==> src/rtl/fp_div_pkg.sv <==
// Shared types and widths for the FP divide normalize/round/pack stage.
// Build with FP_DIV_RNE_EN for round-to-nearest-even; default is truncate.
package fp_div_pkg;

   localparam int FP_EXP_W = 8;
   localparam int FP_MAN_W = 23;
   localparam int FP_Q_W   = FP_MAN_W + 3;

   localparam logic [FP_MAN_W-1:0] QNAN_FRAC =
      {1'b1, {(FP_MAN_W-1){1'b0}}};

   typedef enum logic [1:0] {
      CLS_NORM = 2'b00,
      CLS_ZERO = 2'b01,
      CLS_INF  = 2'b10,
      CLS_NAN  = 2'b11
   } cls_e;

   typedef struct packed {
      logic                       sign;
      cls_e                       cls;
      logic signed [FP_EXP_W+1:0] e;
      logic [FP_MAN_W-1:0]        frac;
      logic                       guard;
      logic                       sticky;
   } s1_beat_t;

endpackage

==> src/rtl/fp_round_rne.sv <==
// Fraction rounding: RNE increment when FP_DIV_RNE_EN, else truncate.
// Inexact is guard|sticky in both modes.
module fp_round_rne
   import fp_div_pkg::*;
#(
   parameter int MAN_W = FP_MAN_W
) (
   input  logic [MAN_W-1:0] frac,
   input  logic             guard,
   input  logic             sticky,
   output logic [MAN_W-1:0] frac_rnd,
   output logic             carry,
   output logic             inexact
);

`ifdef FP_DIV_RNE_EN
   logic inc;
   assign inc = guard & (sticky | frac[0]);
   assign {carry, frac_rnd} =
      {1'b0, frac} + {{MAN_W{1'b0}}, inc};
`else
   assign carry    = 1'b0;
   assign frac_rnd = frac;
`endif

   assign inexact = guard | sticky;

endmodule

==> src/rtl/fp_div_round.sv <==
// Two-stage normalize / round / pack pipeline after the mantissa divider.
// FP_DIV_RNE_EN selects RNE (overflow to inf); otherwise RTZ (saturate).
module fp_div_round
   import fp_div_pkg::*;
#(
   parameter int EXP_W = FP_EXP_W,
   parameter int MAN_W = FP_MAN_W,
   parameter int Q_W   = MAN_W + 3
) (
   input  logic                    clk,
   input  logic                    rst,
   input  logic                    in_valid,
   output logic                    in_ready,
   input  logic                    in_sign,
   input  logic signed [EXP_W+1:0] in_exp,
   input  logic [Q_W-1:0]          in_q,
   input  logic                    in_rem_nz,
   input  logic [1:0]              in_cls,
   output logic                    out_valid,
   input  logic                    out_ready,
   output logic [EXP_W+MAN_W:0]    out_res,
   output logic                    out_of,
   output logic                    out_uf,
   output logic                    out_nx
);

   localparam logic signed [EXP_W+1:0] E_ONE  = 1;
   localparam logic signed [EXP_W+1:0] E_ZERO = '0;
   localparam logic signed [EXP_W+1:0] E_MAX  = (2**EXP_W) - 1;

   logic     s1_valid;
   logic     s1_adv;
   logic     s2_adv;
   s1_beat_t s1_nxt;
   s1_beat_t s1_q;

   assign s2_adv   = ~out_valid | out_ready;
   assign s1_adv   = ~s1_valid | s2_adv;
   assign in_ready = s1_adv;

   always_comb begin
      s1_nxt      = '0;
      s1_nxt.sign = in_sign;
      s1_nxt.cls  = cls_e'(in_cls);
      if (in_q[Q_W-1]) begin
         s1_nxt.frac   = in_q[MAN_W+1:2];
         s1_nxt.guard  = in_q[1];
         s1_nxt.sticky = in_q[0] | in_rem_nz;
         s1_nxt.e      = in_exp;
      end else begin
         s1_nxt.frac   = in_q[MAN_W:1];
         s1_nxt.guard  = in_q[0];
         s1_nxt.sticky = in_rem_nz;
         s1_nxt.e      = in_exp - E_ONE;
      end
   end

   always_ff @(posedge clk or negedge rst) begin
      if (!rst) begin
         s1_valid <= 1'b0;
         s1_q     <= '0;
      end else if (s1_adv) begin
         s1_valid <= in_valid;
         if (in_valid) s1_q <= s1_nxt;
      end
   end

   logic [MAN_W-1:0]        frac_rnd;
   logic                    rnd_carry;
   logic                    rnd_nx;
   logic signed [EXP_W+1:0] e_rnd;

   fp_round_rne #(.MAN_W(MAN_W)) u_rnd (
      .frac     (s1_q.frac),
      .guard    (s1_q.guard),
      .sticky   (s1_q.sticky),
      .frac_rnd (frac_rnd),
      .carry    (rnd_carry),
      .inexact  (rnd_nx)
   );

   // A rounding carry leaves frac_rnd all-zero, so only the exponent bumps.
   assign e_rnd = $signed(s1_q.e)
                + $signed({{(EXP_W+1){1'b0}}, rnd_carry});

   logic [EXP_W+MAN_W:0] res_nxt;
   logic                 of_nxt;
   logic                 uf_nxt;
   logic                 nx_nxt;

   always_comb begin
      res_nxt = '0;
      of_nxt  = 1'b0;
      uf_nxt  = 1'b0;
      nx_nxt  = 1'b0;
      unique case (s1_q.cls)
         CLS_NAN:  res_nxt = {1'b0, {EXP_W{1'b1}}, QNAN_FRAC};
         CLS_INF:  res_nxt = {s1_q.sign, {EXP_W{1'b1}},
                              {MAN_W{1'b0}}};
         CLS_ZERO: res_nxt = {s1_q.sign, {(EXP_W+MAN_W){1'b0}}};
         default: begin
            if (e_rnd >= E_MAX) begin
               of_nxt = 1'b1;
               nx_nxt = 1'b1;
`ifdef FP_DIV_RNE_EN
               res_nxt = {s1_q.sign, {EXP_W{1'b1}},
                          {MAN_W{1'b0}}};
`else
               res_nxt = {s1_q.sign, {(EXP_W-1){1'b1}}, 1'b0,
                          {MAN_W{1'b1}}};
`endif
            end else if (e_rnd <= E_ZERO) begin
               uf_nxt  = 1'b1;
               nx_nxt  = 1'b1;
               res_nxt = {s1_q.sign, {(EXP_W+MAN_W){1'b0}}};
            end else begin
               nx_nxt  = rnd_nx;
               res_nxt = {s1_q.sign, e_rnd[EXP_W-1:0], frac_rnd};
            end
         end
      endcase
   end

   always_ff @(posedge clk or negedge rst) begin
      if (!rst) begin
         out_valid <= 1'b0;
         out_res   <= '0;
         out_of    <= 1'b0;
         out_uf    <= 1'b0;
         out_nx    <= 1'b0;
      end else if (s2_adv) begin
         out_valid <= s1_valid;
         if (s1_valid) begin
            out_res <= res_nxt;
            out_of  <= of_nxt;
            out_uf  <= uf_nxt;
            out_nx  <= nx_nxt;
         end
      end
   end

endmodule

==> config.mk <==
export PLATFORM = asap7
export DESIGN_NAME = fp_div_round
export DESIGN_NICKNAME = d
export VERILOG_FILES = /design/src/rtl/fp_div_pkg.sv /design/src/rtl/fp_round_rne.sv /design/src/rtl/fp_div_round.sv
export SDC_FILE = /design/constraint.sdc
export NUM_CORES = 1
export LEC_CHECK = 0
export BUFFER_PORTS_ARGS = -buffer_cell BUFx2_ASAP7_75t_R
export CAP_MARGIN = 25
export CORE_MARGIN = 1.2
export CORE_UTILIZATION = 57
export CORNER = TC
export CTS_CLUSTER_DIAMETER = 8
export CTS_CLUSTER_SIZE = 25
export DETAILED_ROUTE_END_ITERATION = 10
export HOLD_SLACK_MARGIN = 6.0
export PLACE_DENSITY = 0.88
export RECOVER_POWER = 50
export SETUP_SLACK_MARGIN = 50.0
export SYNTH_ARGS = -nofsm -noshare
export SYNTH_HDL_FRONTEND = slang
export SYNTH_SLANG_ARGS = --single-unit
==> constraint.sdc <==
# times in ps, capacitances in fF
create_clock -name clk -period 340 [get_ports clk]
set_input_delay 0 -clock clk [delete_from_list [all_inputs] [get_ports clk]]
set_output_delay 0 -clock clk [all_outputs]
set_load 0.5 [all_outputs]
==> results of run 1 <==
[logic make-up (layout without fill, tap and decap cells)]
group | after synthesis | in the layout | share of synthesized area
AND/OR/NAND/NOR | 100 | 100 | 0.161
buffers and inverters | 90 | 327 | 0.0848
XOR/XNOR | 5 | 5 | 0.0147
flip-flops | 75 | 75 | 0.501
AO/OA/AOI/OAI | 111 | 111 | 0.238
other | 1 | 75 | 0.000771
[worst max path at each step]
| stage | cells after the start | endpoint | from | slack, ps |
|---|---|---|---|---|
| finish | 5 | s1_q[33]$_DFFE_PN0P_ | out_valid$_DFFE_PN0P_ | 43 |
| global route | 5 | s1_q[33]$_DFFE_PN0P_ | out_valid$_DFFE_PN0P_ | 42 |
| CTS | 5 | s1_q[33]$_DFFE_PN0P_ | s1_valid$_DFFE_PN0P_ | 51 |
| detailed placement | 5 | s1_q[33]$_DFFE_PN0P_ | s1_valid$_DFFE_PN0P_ | 55 |
| global placement | 5 | s1_q[33]$_DFFE_PN0P_ | s1_valid$_DFFE_PN0P_ | 61 |
| floorplan | 6 | out_res[21]$_DFFE_PN0P_ | s1_q[30]$_DFFE_PN0P_ | 78 |
[registers in the layout, summed over array words and instances, names as in the netlist]
| name | flops |
|---|---|
| out_res | 32 |
| out_valid | 1 |
| out_of | 1 |
| s1_q | 38 |
| s1_valid | 1 |
| out_nx | 1 |
| out_uf | 1 |
[stage by stage]
| step | total power, mW | std cells | util | cell area, um^2 |
|---|---|---|---|---|
| after detailed placement | 0.526 | 592 | 0.695 | 66.7 |
| after CTS | 0.721 | 732 | 0.807 | 77.5 |
| after global routing | 0.762 | 765 | 0.833 | 80.0 |
| after floorplan | 0.462 | 456 | - | 60.0 |
| final | 0.742 | 765 | 0.833 | 80.0 |
| after global placement | 0.522 | 592 | 0.695 | 66.7 |
[metal layers]
layer,global-route usage,part of all wire,vias to the layer above
M5,0.0405,0.056,0
M1,-,-,1806
M7,0,0,-
M2,0.236,0.28,2635
M3,0.238,0.52,568
M6,0,0,0
M4,0.0286,0.14,90
[layout make-up]
class / count / area share
Tie cell: 75 / 0.0410
Clock inverter: 3 / 0.00365
Multi-Input combinational cell: 216 / 0.294
Sequential cell: 75 / 0.355
Tap cell: 72 / 0.0262
Clock buffer: 13 / 0.0184
Timing Repair Buffer: 244 / 0.224
Inverter: 67 / 0.0366
[worst register-to-register path, delay by kind of cell (launching register included)]
| family | cells | stage delay, ps |
|---|---|---|
| compound gates | 1 | 14 |
| buf+inv | 1 | 51 |
| flops | 1 | 84 |
| simple gates | 3 | 128 |
[what timing repair did]
item	CTS	global route
resized for setup	0	2
hold buffers	124	33
setup endpoints to repair	0	24
hold endpoints to repair	78	22
[report_power, final]
| group | total (mW) | internal [mW] | switching (mW) |
|---|---|---|---|
| Clock | 0.178 | 0.0808 | 0.0977 |
| Sequential | 0.330 | 0.288 | 0.0427 |
| Combinational | 0.233 | 0.120 | 0.113 |
[cells in the final DEF, fill, tap and decap left out, types with 11 or more instances in the layout]
cell type    netlist  final
AOI21x1           26     26
TIEHIx1            1     75
DFFASRHQNx1       75     75
OA211x2           21     21
OR2x2             23     23
BUFx2             19    247
OA21x2            11     11
AOI22x1           23     23
AO21x1            13     13
INVx1             67     67
NOR2x1            12     12
NAND2x1           36     35
==> impl_metrics.py, run 1 <==
metrics = {
    "route": {
        "drtPass1Iterations": 4,
        "vias": 5099,
        "routed_wirelength_mm": 1.55,
        "first_iter_violations": 239,
        "dr_wl_m4_um": 223,
        "wl_per_cell_um": 2.03,
        "dr_wl_m3_um": 808,
        "via_per_inst": 6.67,
        "ant_nets": 0,
        "drc": 0,
        "m2_length_um": 433,
    },
    "setup_path": {
        "cp_slowest_cell": "DFFASRHQNx1",
        "path_class": "reg -> reg",
        "path_delay_family": "simple AND/OR/NAND/NOR gates",
        "r2r-end": "s1_q[33]$_DFFE_PN0P_",
        "r2r-start": "out_valid$_DFFE_PN0P_",
        "reg2regPathDepth": 5,
        "crit_path_max_fanout": 30,
        "ff2ff_setup_slack_ps": 43,
        "critPathMaxStageDelay_ps": 84,
        "arrival_ps": 343,
        "cp.required_ps": 385,
        "crit_buf_inv": 1,
        "start_kind": "flip-flop",
        "critPathCaptureType": "flip-flop",
        "crit_chain": "OR3x1 -> AND2x4 -> BUFx3 -> AND2x2 -> AOI22x1",
    },
    "outcome": {
        "run_status": "complete, no violations",
    },
    "clocking": {
        "cts_tree": "built",
        "htreeDepth": 3,
        "clk_latency_ps": 68,
        "root_buffer": "BUFx2",
        "cts_buffers": 9,
        "clk_pin_slew_ps": 38,
        "cts_setup_buffers": 0,
        "clk_path_buf_depth": 2,
        "clock_sinks": 75,
    },
    "floorplan": {
        "io_pins": 81,
        "design.die.area_um2": 153,
        "core_um2": 96.1,
        "std_cell_rows": 36,
        "initial_core_util": 0.590,
        "die_w_um": 12.4,
        "die_y_um": 12.4,
    },
    "timing": {
        "slew_violations": 0,
        "worst_slack_ps": 42.5,
        "fmax_mhz": 3360,
        "finalCritPeriodShare": 0.875,
        "period_needed_ps": 297,
        "timing_hold_violations_final": 0,
        "hold_ws_ps": 10.1,
        "maxSlewHeadroom": 0.448,
        "finalClockSkew_ps": 7.94,
        "finalSetupViolCount": 0,
        "rsz0062_at_grt": "yes",
        "tns_ps": 0,
        "tightest_slew_ps": 177,
    },
    "final_layout": {
        "final_layout_size_suffix_gt1_frac": 0.469,
        "fin_nets": 732,
        "fillCellCount": 335,
        "multi_input_area_um2": 23.5,
        "diodes": 0,
        "regArea_um2": 28.4,
        "area_growth_pct": 41.0,
    },
    "synth": {
        "postSynth.asyncResetShare": 1.00,
        "syn_avg_cell_area_um2": 0.148,
        "ys_types": 31,
        "synth_common_cells": "75 x DFFASRHQNx1, 67 x INVx1, 36 x NAND2x1",
        "yosysSeqAreaShare": 0.501,
        "ys_seq_elements": 75,
        "synth_ff_type": "DFFASRHQNx1",
        "synth_area_leaders": "DFFASRHQNx1 50%, AOI22x1 5.9%, NAND2x1 5.6%",
        "synth_area_leader_cell": "DFFASRHQNx1",
        "netlist_instances": 382,
        "synth_top_area_frac": 0.501,
        "ys_warn_count": 1,
        "yosys.cell_count.top_type": "DFFASRHQNx1",
        "synthesis.area_um2": 56.7,
    },
    "worst_hold_path": {
        "hp-class": "in -> reg",
        "min_to": "s1_q[33]$_DFFE_PN0P_",
        "min-delay-start": "in_exp[4]",
        "holdPathStages": 5,
    },
    "power_and_ir_drop": {
        "power_leakage_nw": 53.4,
        "p_per_area_nw_per_um2": 9270,
        "irDropWorstVdd_v": 0.00390,
    },
    "place": {
        "place_ws_ps": 54.8,
        "dp_hpwl_um": 826,
        "numPortBuffers": 80,
        "globalplace.congestion": 0.561,
    },
    "global_route": {
        "grtUsageTotal": 0.111,
        "first_global_vias": 4526,
        "grt_max_degree": 54,
        "grt_pass1_wl_mm": 2.18,
        "grt-ovfl-total": 0,
    },
    "job": {
        "maxCapViolations": 0,
    },
}
Note: power is estimated with default switching activity, not from simulation.
==> run 2: changes to the inputs <==
--- a/config.mk
+++ b/config.mk
@@ -16,7 +16,9 @@
 export HOLD_SLACK_MARGIN = 6.0
 export PLACE_DENSITY = 0.88
 export RECOVER_POWER = 50
+export REMOVE_ABC_BUFFERS = 1
 export SETUP_SLACK_MARGIN = 50.0
 export SYNTH_ARGS = -nofsm -noshare
 export SYNTH_HDL_FRONTEND = slang
 export SYNTH_SLANG_ARGS = --single-unit
+export TNS_END_PERCENT = 30
==> run 2 against run 1 <==
  * Critical endpoint is now out_res[12]$_DFFE_PN0P_
  * Register-to-register slack better by 15 ps
  * Non-clock buffer count down 17
  * Wire length down 16%
  * The flow now finishes with violations (slew limit)
==> impl_metrics.py, run 2 (synthesis gave the netlist of run 1 again) <==
metrics = {
    "timing": {
        "finalCritPeriodShare": 0.830,
        "finalSetupViolCount": 0,
        "worst_slack_ps": 57.8,
        "maxSlewHeadroom": -0.0378,
        "fmax_mhz": 3540,
        "period_needed_ps": 282,
        "finalClockSkew_ps": 7.31,
        "slew_violations": 76,
        "timing_hold_violations_final": 0,
        "tns_ps": 0,
        "tightest_slew_ps": 332,
        "rsz0062_at_grt": "no",
    },
    "clocking": {
        "root_buffer": "BUFx2",
        "cts_tree": "built",
        "htreeDepth": 3,
        "cts_buffers": 9,
        "clk_path_buf_depth": 2,
        "clk_latency_ps": 64,
        "cts_setup_buffers": 0,
        "clock_sinks": 75,
        "clk_pin_slew_ps": 36,
    },
    "setup_path": {
        "ff2ff_setup_slack_ps": 58,
        "crit_path_max_fanout": 16,
        "path_class": "reg -> reg",
        "cp.required_ps": 381,
        "start_kind": "flip-flop",
        "arrival_ps": 323,
        "r2r-end": "out_res[12]$_DFFE_PN0P_",
        "critPathCaptureType": "flip-flop",
        "r2r-start": "s1_q[30]$_DFFE_PN0P_",
        "reg2regPathDepth": 5,
    },
    "worst_hold_path": {
        "min_to": "s1_q[33]$_DFFE_PN0P_",
        "min-delay-start": "in_exp[7]",
        "holdPathStages": 6,
        "hp-class": "in -> reg",
    },
    "job": {
        "maxCapViolations": 0,
    },
    "final_layout": {
        "area_growth_pct": 38.4,
        "diodes": 0,
        "final_design_area_no_fill_um2": 78.5,
        "most-common-layout-cells": "231 x BUFx2, 75 x DFFASRHQNx1, 75 x TIEHIx1",
        "regArea_um2": 28.4,
        "fillCellCount": 398,
        "largest-register": "s1_q",
        "reg.largest.list": "s1_q (38), out_res (32)",
        "largest_reg_flops": 38,
        "multi_input_area_um2": 23.5,
        "final_layout_size_suffix_gt1_frac": 0.453,
        "final_common_cell": "BUFx2",
        "fin_nets": 715,
        "fin_util": 0.817,
    },
    "route": {
        "m2_length_um": 391,
        "dr_wl_m4_um": 146,
        "vias": 4724,
        "dr_wl_m3_um": 712,
        "wl_per_cell_um": 1.75,
        "ant_nets": 0,
        "routed_wirelength_mm": 1.31,
        "via_per_inst": 6.32,
        "first_iter_violations": 155,
        "drtPass1Iterations": 4,
        "drc": 0,
    },
    "global_route": {
        "grt_pass1_wl_mm": 2.09,
        "grt_max_degree": 76,
        "grt-ovfl-total": 0,
        "first_global_vias": 4476,
        "grtUsageTotal": 0.104,
    },
    "power_and_ir_drop": {
        "power_leakage_nw": 51.9,
        "p_int_mw": 0.483,
        "irDropWorstVdd_v": 0.00440,
        "clockPowerShare": 0.230,
        "p_per_area_nw_per_um2": 9140,
        "swShare": 0.327,
        "pwr-share-comb": 0.311,
        "switching_power_mw": 0.235,
        "pwr-share-seq": 0.459,
    },
    "floorplan": {
        "std_cell_rows": 36,
        "die_y_um": 12.4,
        "io_pins": 81,
        "design.die.area_um2": 153,
        "core_um2": 96.1,
        "die_w_um": 12.4,
        "initial_core_util": 0.590,
    },
    "place": {
        "numPortBuffers": 80,
        "dp_hpwl_um": 814,
        "place_area_um2": 66.7,
        "globalplace.congestion": 0.556,
        "place_ws_ps": 58.0,
    },
    "outcome": {
        "run_status": "finished, violations left",
        "violations": "slew limit",
    },
}
[run 2: routing by layer]
layer,part of all wire,GRT usage,vias up
M1,-,-,1769
M7,0,0,-
M6,0,0,0
M4,0.11,0.0223,61
M2,0.30,0.212,2513
M5,0.044,0.0370,0
M3,0.54,0.235,381
[run 2: worst max-delay path: stages, from the launching register on]
cell and delay, ps:
DFFASRHQNx1 80, OR4x1 51, OR2x2 28, AO32x1 31, BUFx3 36, AOI22x1 24
[run 2: worst max path at each step]
stage	startpoint	end	slack, ps	cells after the start
after detailed placement	out_valid$_DFFE_PN0P_	s1_q[13]$_DFFE_PN0P_	58	4
after global placement	s1_valid$_DFFE_PN0P_	s1_q[8]$_DFFE_PN0P_	66	4
after global routing	s1_q[30]$_DFFE_PN0P_	out_res[12]$_DFFE_PN0P_	56	5
final	s1_q[30]$_DFFE_PN0P_	out_res[12]$_DFFE_PN0P_	58	5
after floorplan	out_valid$_DFFE_PN0P_	out_res[13]$_DFFE_PN0P_	10	3
after CTS	out_valid$_DFFE_PN0P_	s1_q[19]$_DFFE_PN0P_	55	5
[run 2: layout make-up]
cell class / count / area share
multi-input cells: 216 / 0.299
flip-flops and latches: 75 / 0.362
tie cells: 75 / 0.0418
repair buffers: 227 / 0.212
well taps: 72 / 0.0268
inverters: 67 / 0.0373
clock buffers: 15 / 0.0202
[run 2: power by group through the flow]
| stage | Clock, mW | Combinational, mW | Sequential, mW |
|---|---|---|---|
| after CTS | 0.163 | 0.217 | 0.328 |
| after detailed placement | 0 | 0.190 | 0.336 |
| final | 0.165 | 0.223 | 0.330 |
| after floorplan | 0 | 0.122 | 0.330 |
| after global routing | 0.172 | 0.235 | 0.333 |
| after global placement | 0 | 0.186 | 0.335 |
[run 2: what timing repair did]
item                                    CTS  global route
hold buffers                            122            18
hold endpoints to repair                119            15
endpoints found under the setup margin    0            27
[run 2: through the flow]
stage	hold WS (ps)	power (mW)	std cells
floorplan	-21.2	0.452	433
detailed placement	24.3	0.527	592
finish	8.19	0.717	747
global route	6.50	0.740	747
global placement	24.1	0.521	592
CTS	-15.7	0.708	729
==> run 3: changes to the inputs <==
--- a/config.mk
+++ b/config.mk
@@ -8,13 +8,13 @@
 export BUFFER_PORTS_ARGS = -buffer_cell BUFx2_ASAP7_75t_R
 export CAP_MARGIN = 25
 export CORE_MARGIN = 1.2
-export CORE_UTILIZATION = 57
+export CORE_UTILIZATION = 51
 export CORNER = TC
 export CTS_CLUSTER_DIAMETER = 8
 export CTS_CLUSTER_SIZE = 25
 export DETAILED_ROUTE_END_ITERATION = 10
 export HOLD_SLACK_MARGIN = 6.0
-export PLACE_DENSITY = 0.88
+export PLACE_DENSITY = 0.84
 export RECOVER_POWER = 50
 export REMOVE_ABC_BUFFERS = 1
 export SETUP_SLACK_MARGIN = 50.0
==> constraint.sdc (replaced) <==
# times in ps, capacitances in fF
create_clock -name clk -period 256 [get_ports clk]
set_input_delay 0 -clock clk [delete_from_list [all_inputs] [get_ports clk]]
set_output_delay 0 -clock clk [all_outputs]
set_load 0.5 [all_outputs]
==> run 3 against run 2 <==
  * The run now ends clean
  * Critical endpoint is now s1_q[9]$_DFFE_PN0P_
  * Sequential share of layout area decreased by 1.8 points
  * Utilization decreased by 4.8 points
  * Combinational power increased by 51%
  * Critical path type unchanged
==> impl_metrics.py, run 3 (synthesis gave the netlist of run 1 again) <==
metrics = {
    "route": {
        "dr_wl_m3_um": 706,
        "vias": 4881,
        "dr_wl_m4_um": 156,
        "drc": 0,
        "routed_wirelength_mm": 1.34,
        "via_per_inst": 6.23,
        "wl_per_cell_um": 1.71,
        "first_iter_violations": 120,
        "drtPass1Iterations": 4,
        "m2_length_um": 414,
        "ant_nets": 0,
    },
    "power_and_ir_drop": {
        "p_total_mw": 0.983,
        "irDropWorstVdd_v": 0.00491,
        "power_leakage_nw": 56.7,
        "p_per_area_nw_per_um2": 11900,
    },
    "place": {
        "place_area_um2": 68.7,
        "place_ws_ps": 6.65,
        "placedCellCount": 612,
        "dp_hpwl_um": 831,
        "globalplace.congestion": 0.544,
        "numPortBuffers": 80,
    },
    "timing": {
        "finalSetupViolCount": 0,
        "period_needed_ps": 249,
        "timing_hold_violations_final": 0,
        "finalCritPeriodShare": 0.973,
        "maxSlewHeadroom": 0.347,
        "worst_slack_ps": 7.00,
        "hold_ws_ps": 8.01,
        "finalClockSkew_ps": 6.22,
        "rsz0062_at_grt": "yes",
        "slew_violations": 0,
        "fmax_mhz": 4020,
        "tightest_slew_ps": 209,
        "tns_ps": 0,
    },
    "setup_path": {
        "cp_num_cells": 5,
        "reg2regPathDepth": 5,
        "critPathCaptureType": "flip-flop",
        "arrival_ps": 295,
        "crit_chain": "OR3x1 -> AND2x4 -> BUFx2 -> OA211x2 -> AOI21x1",
        "path_delay_family": "flip-flops",
        "cp.required_ps": 302,
        "cp_slowest_cell": "DFFASRHQNx1",
        "path_class": "reg -> reg",
        "crit_path_max_fanout": 8,
        "start_kind": "flip-flop",
        "critPathMaxStageDelay_ps": 77,
        "crit_buf_inv": 1,
    },
    "clocking": {
        "clk_latency_ps": 65,
        "clk_pin_slew_ps": 36,
        "clk_path_buf_depth": 2,
        "clock_sinks": 75,
        "root_buffer": "BUFx2",
        "cts_buffers": 9,
        "htreeDepth": 3,
        "cts_tree": "built",
    },
    "final_layout": {
        "most-common-layout-cells": "237 x BUFx2, 75 x DFFASRHQNx1, 75 x TIEHIx1",
        "reg.largest.list": "s1_q (38), out_res (32)",
        "stdcell_count": 784,
        "fin_util": 0.769,
        "diodes": 0,
        "final_design_area_no_fill_um2": 82.6,
        "fillCellCount": 475,
        "area_growth_pct": 45.7,
        "final_common_cell": "BUFx2",
        "largest_reg_flops": 38,
        "fin_nets": 748,
        "final_layout_size_suffix_gt1_frac": 0.486,
        "largest-register": "s1_q",
    },
    "outcome": {
        "run_status": "complete, no violations",
    },
    "global_route": {
        "first_global_vias": 4517,
        "grt-ovfl-total": 0,
        "grt_pass1_wl_mm": 2.10,
        "grtUsageTotal": 0.0976,
        "grt_max_degree": 54,
    },
    "floorplan": {
        "initial_core_util": 0.528,
        "core_um2": 107,
        "design.die.area_um2": 168,
        "std_cell_rows": 38,
        "die_y_um": 12.9,
        "io_pins": 81,
        "die_w_um": 12.9,
    },
    "worst_hold_path": {
        "hp-class": "in -> reg",
        "holdPathStages": 6,
    },
    "job": {
        "maxCapViolations": 0,
    },
}
==> run 3: cell types whose count changed in the layout (fill, tap and decap cells not counted), sizes merged <==
cell,change
AO31,+1
BUF,+32
==> run 3: worst register-to-register path, delay by kind of cell, from the launching register on <==
family | cells | stage delay (ps)
buffers and inverters | 1 | 31
and+or+nand+nor | 2 | 66
AOI/OAI and AO/OA | 2 | 56
DFF | 1 | 77
==> run 3: final timing paths <==
kind	start	end	slack (ps)
hold reg to reg	s1_q[2]$_DFFE_PN0P_	s1_q[2]$_DFFE_PN0P_	55
setup / recovery	out_valid$_DFFE_PN0P_	s1_q[9]$_DFFE_PN0P_	7
max in group asynchronous	rst	out_res[0]$_DFFE_PN0P_	155
hold / removal	in_exp[0]	s1_q[26]$_DFFE_PN0P_	8
setup reg to reg	out_valid$_DFFE_PN0P_	s1_q[9]$_DFFE_PN0P_	7
min in group asynchronous	rst	out_res[7]$_DFFE_PN0P_	11
==> run 3: layout make-up <==
| class | count | area, um^2 | share of cell area |
|---|---|---|---|
| tie cells | 75 | 3.28 | 0.0397 |
| clock buffers | 15 | 1.59 | 0.0192 |
| repair buffers | 259 | 20.0 | 0.242 |
| flip-flops and latches | 75 | 28.4 | 0.344 |
| inverters | 67 | 2.93 | 0.0355 |
| well taps | 76 | 2.22 | 0.0268 |
| multi-input cells | 217 | 24.2 | 0.293 |
==> run 3: repair_timing <==
| item | 4_1_cts | 5_1_grt |
|---|---|---|
| endpoints found under the hold margin | 70 | 17 |
| gates resized for setup | 6 | 5 |
| endpoints found under the setup margin | 73 | 74 |
| hold buffers | 128 | 15 |
| setup buffers | 6 | 5 |
| pin swaps | 7 | 10 |
| cloned | 1 | 2 |
==> run 3: power by group <==
group          switching (mW)  internal, mW  total [mW]
registers              0.0477         0.383       0.430
logic                   0.158         0.178       0.336
clock network           0.113         0.105       0.217
==> run 3: metal layers <==
| metal | share of wire | GRT usage | up-vias |
|---|---|---|---|
| M1 | - | - | 1837 |
| M2 | 0.31 | 0.202 | 2591 |
| M3 | 0.53 | 0.207 | 385 |
| M4 | 0.12 | 0.0269 | 68 |
| M5 | 0.047 | 0.0425 | 0 |
| M6 | 0 | 0 | 0 |
| M7 | 0 | 0 | - |
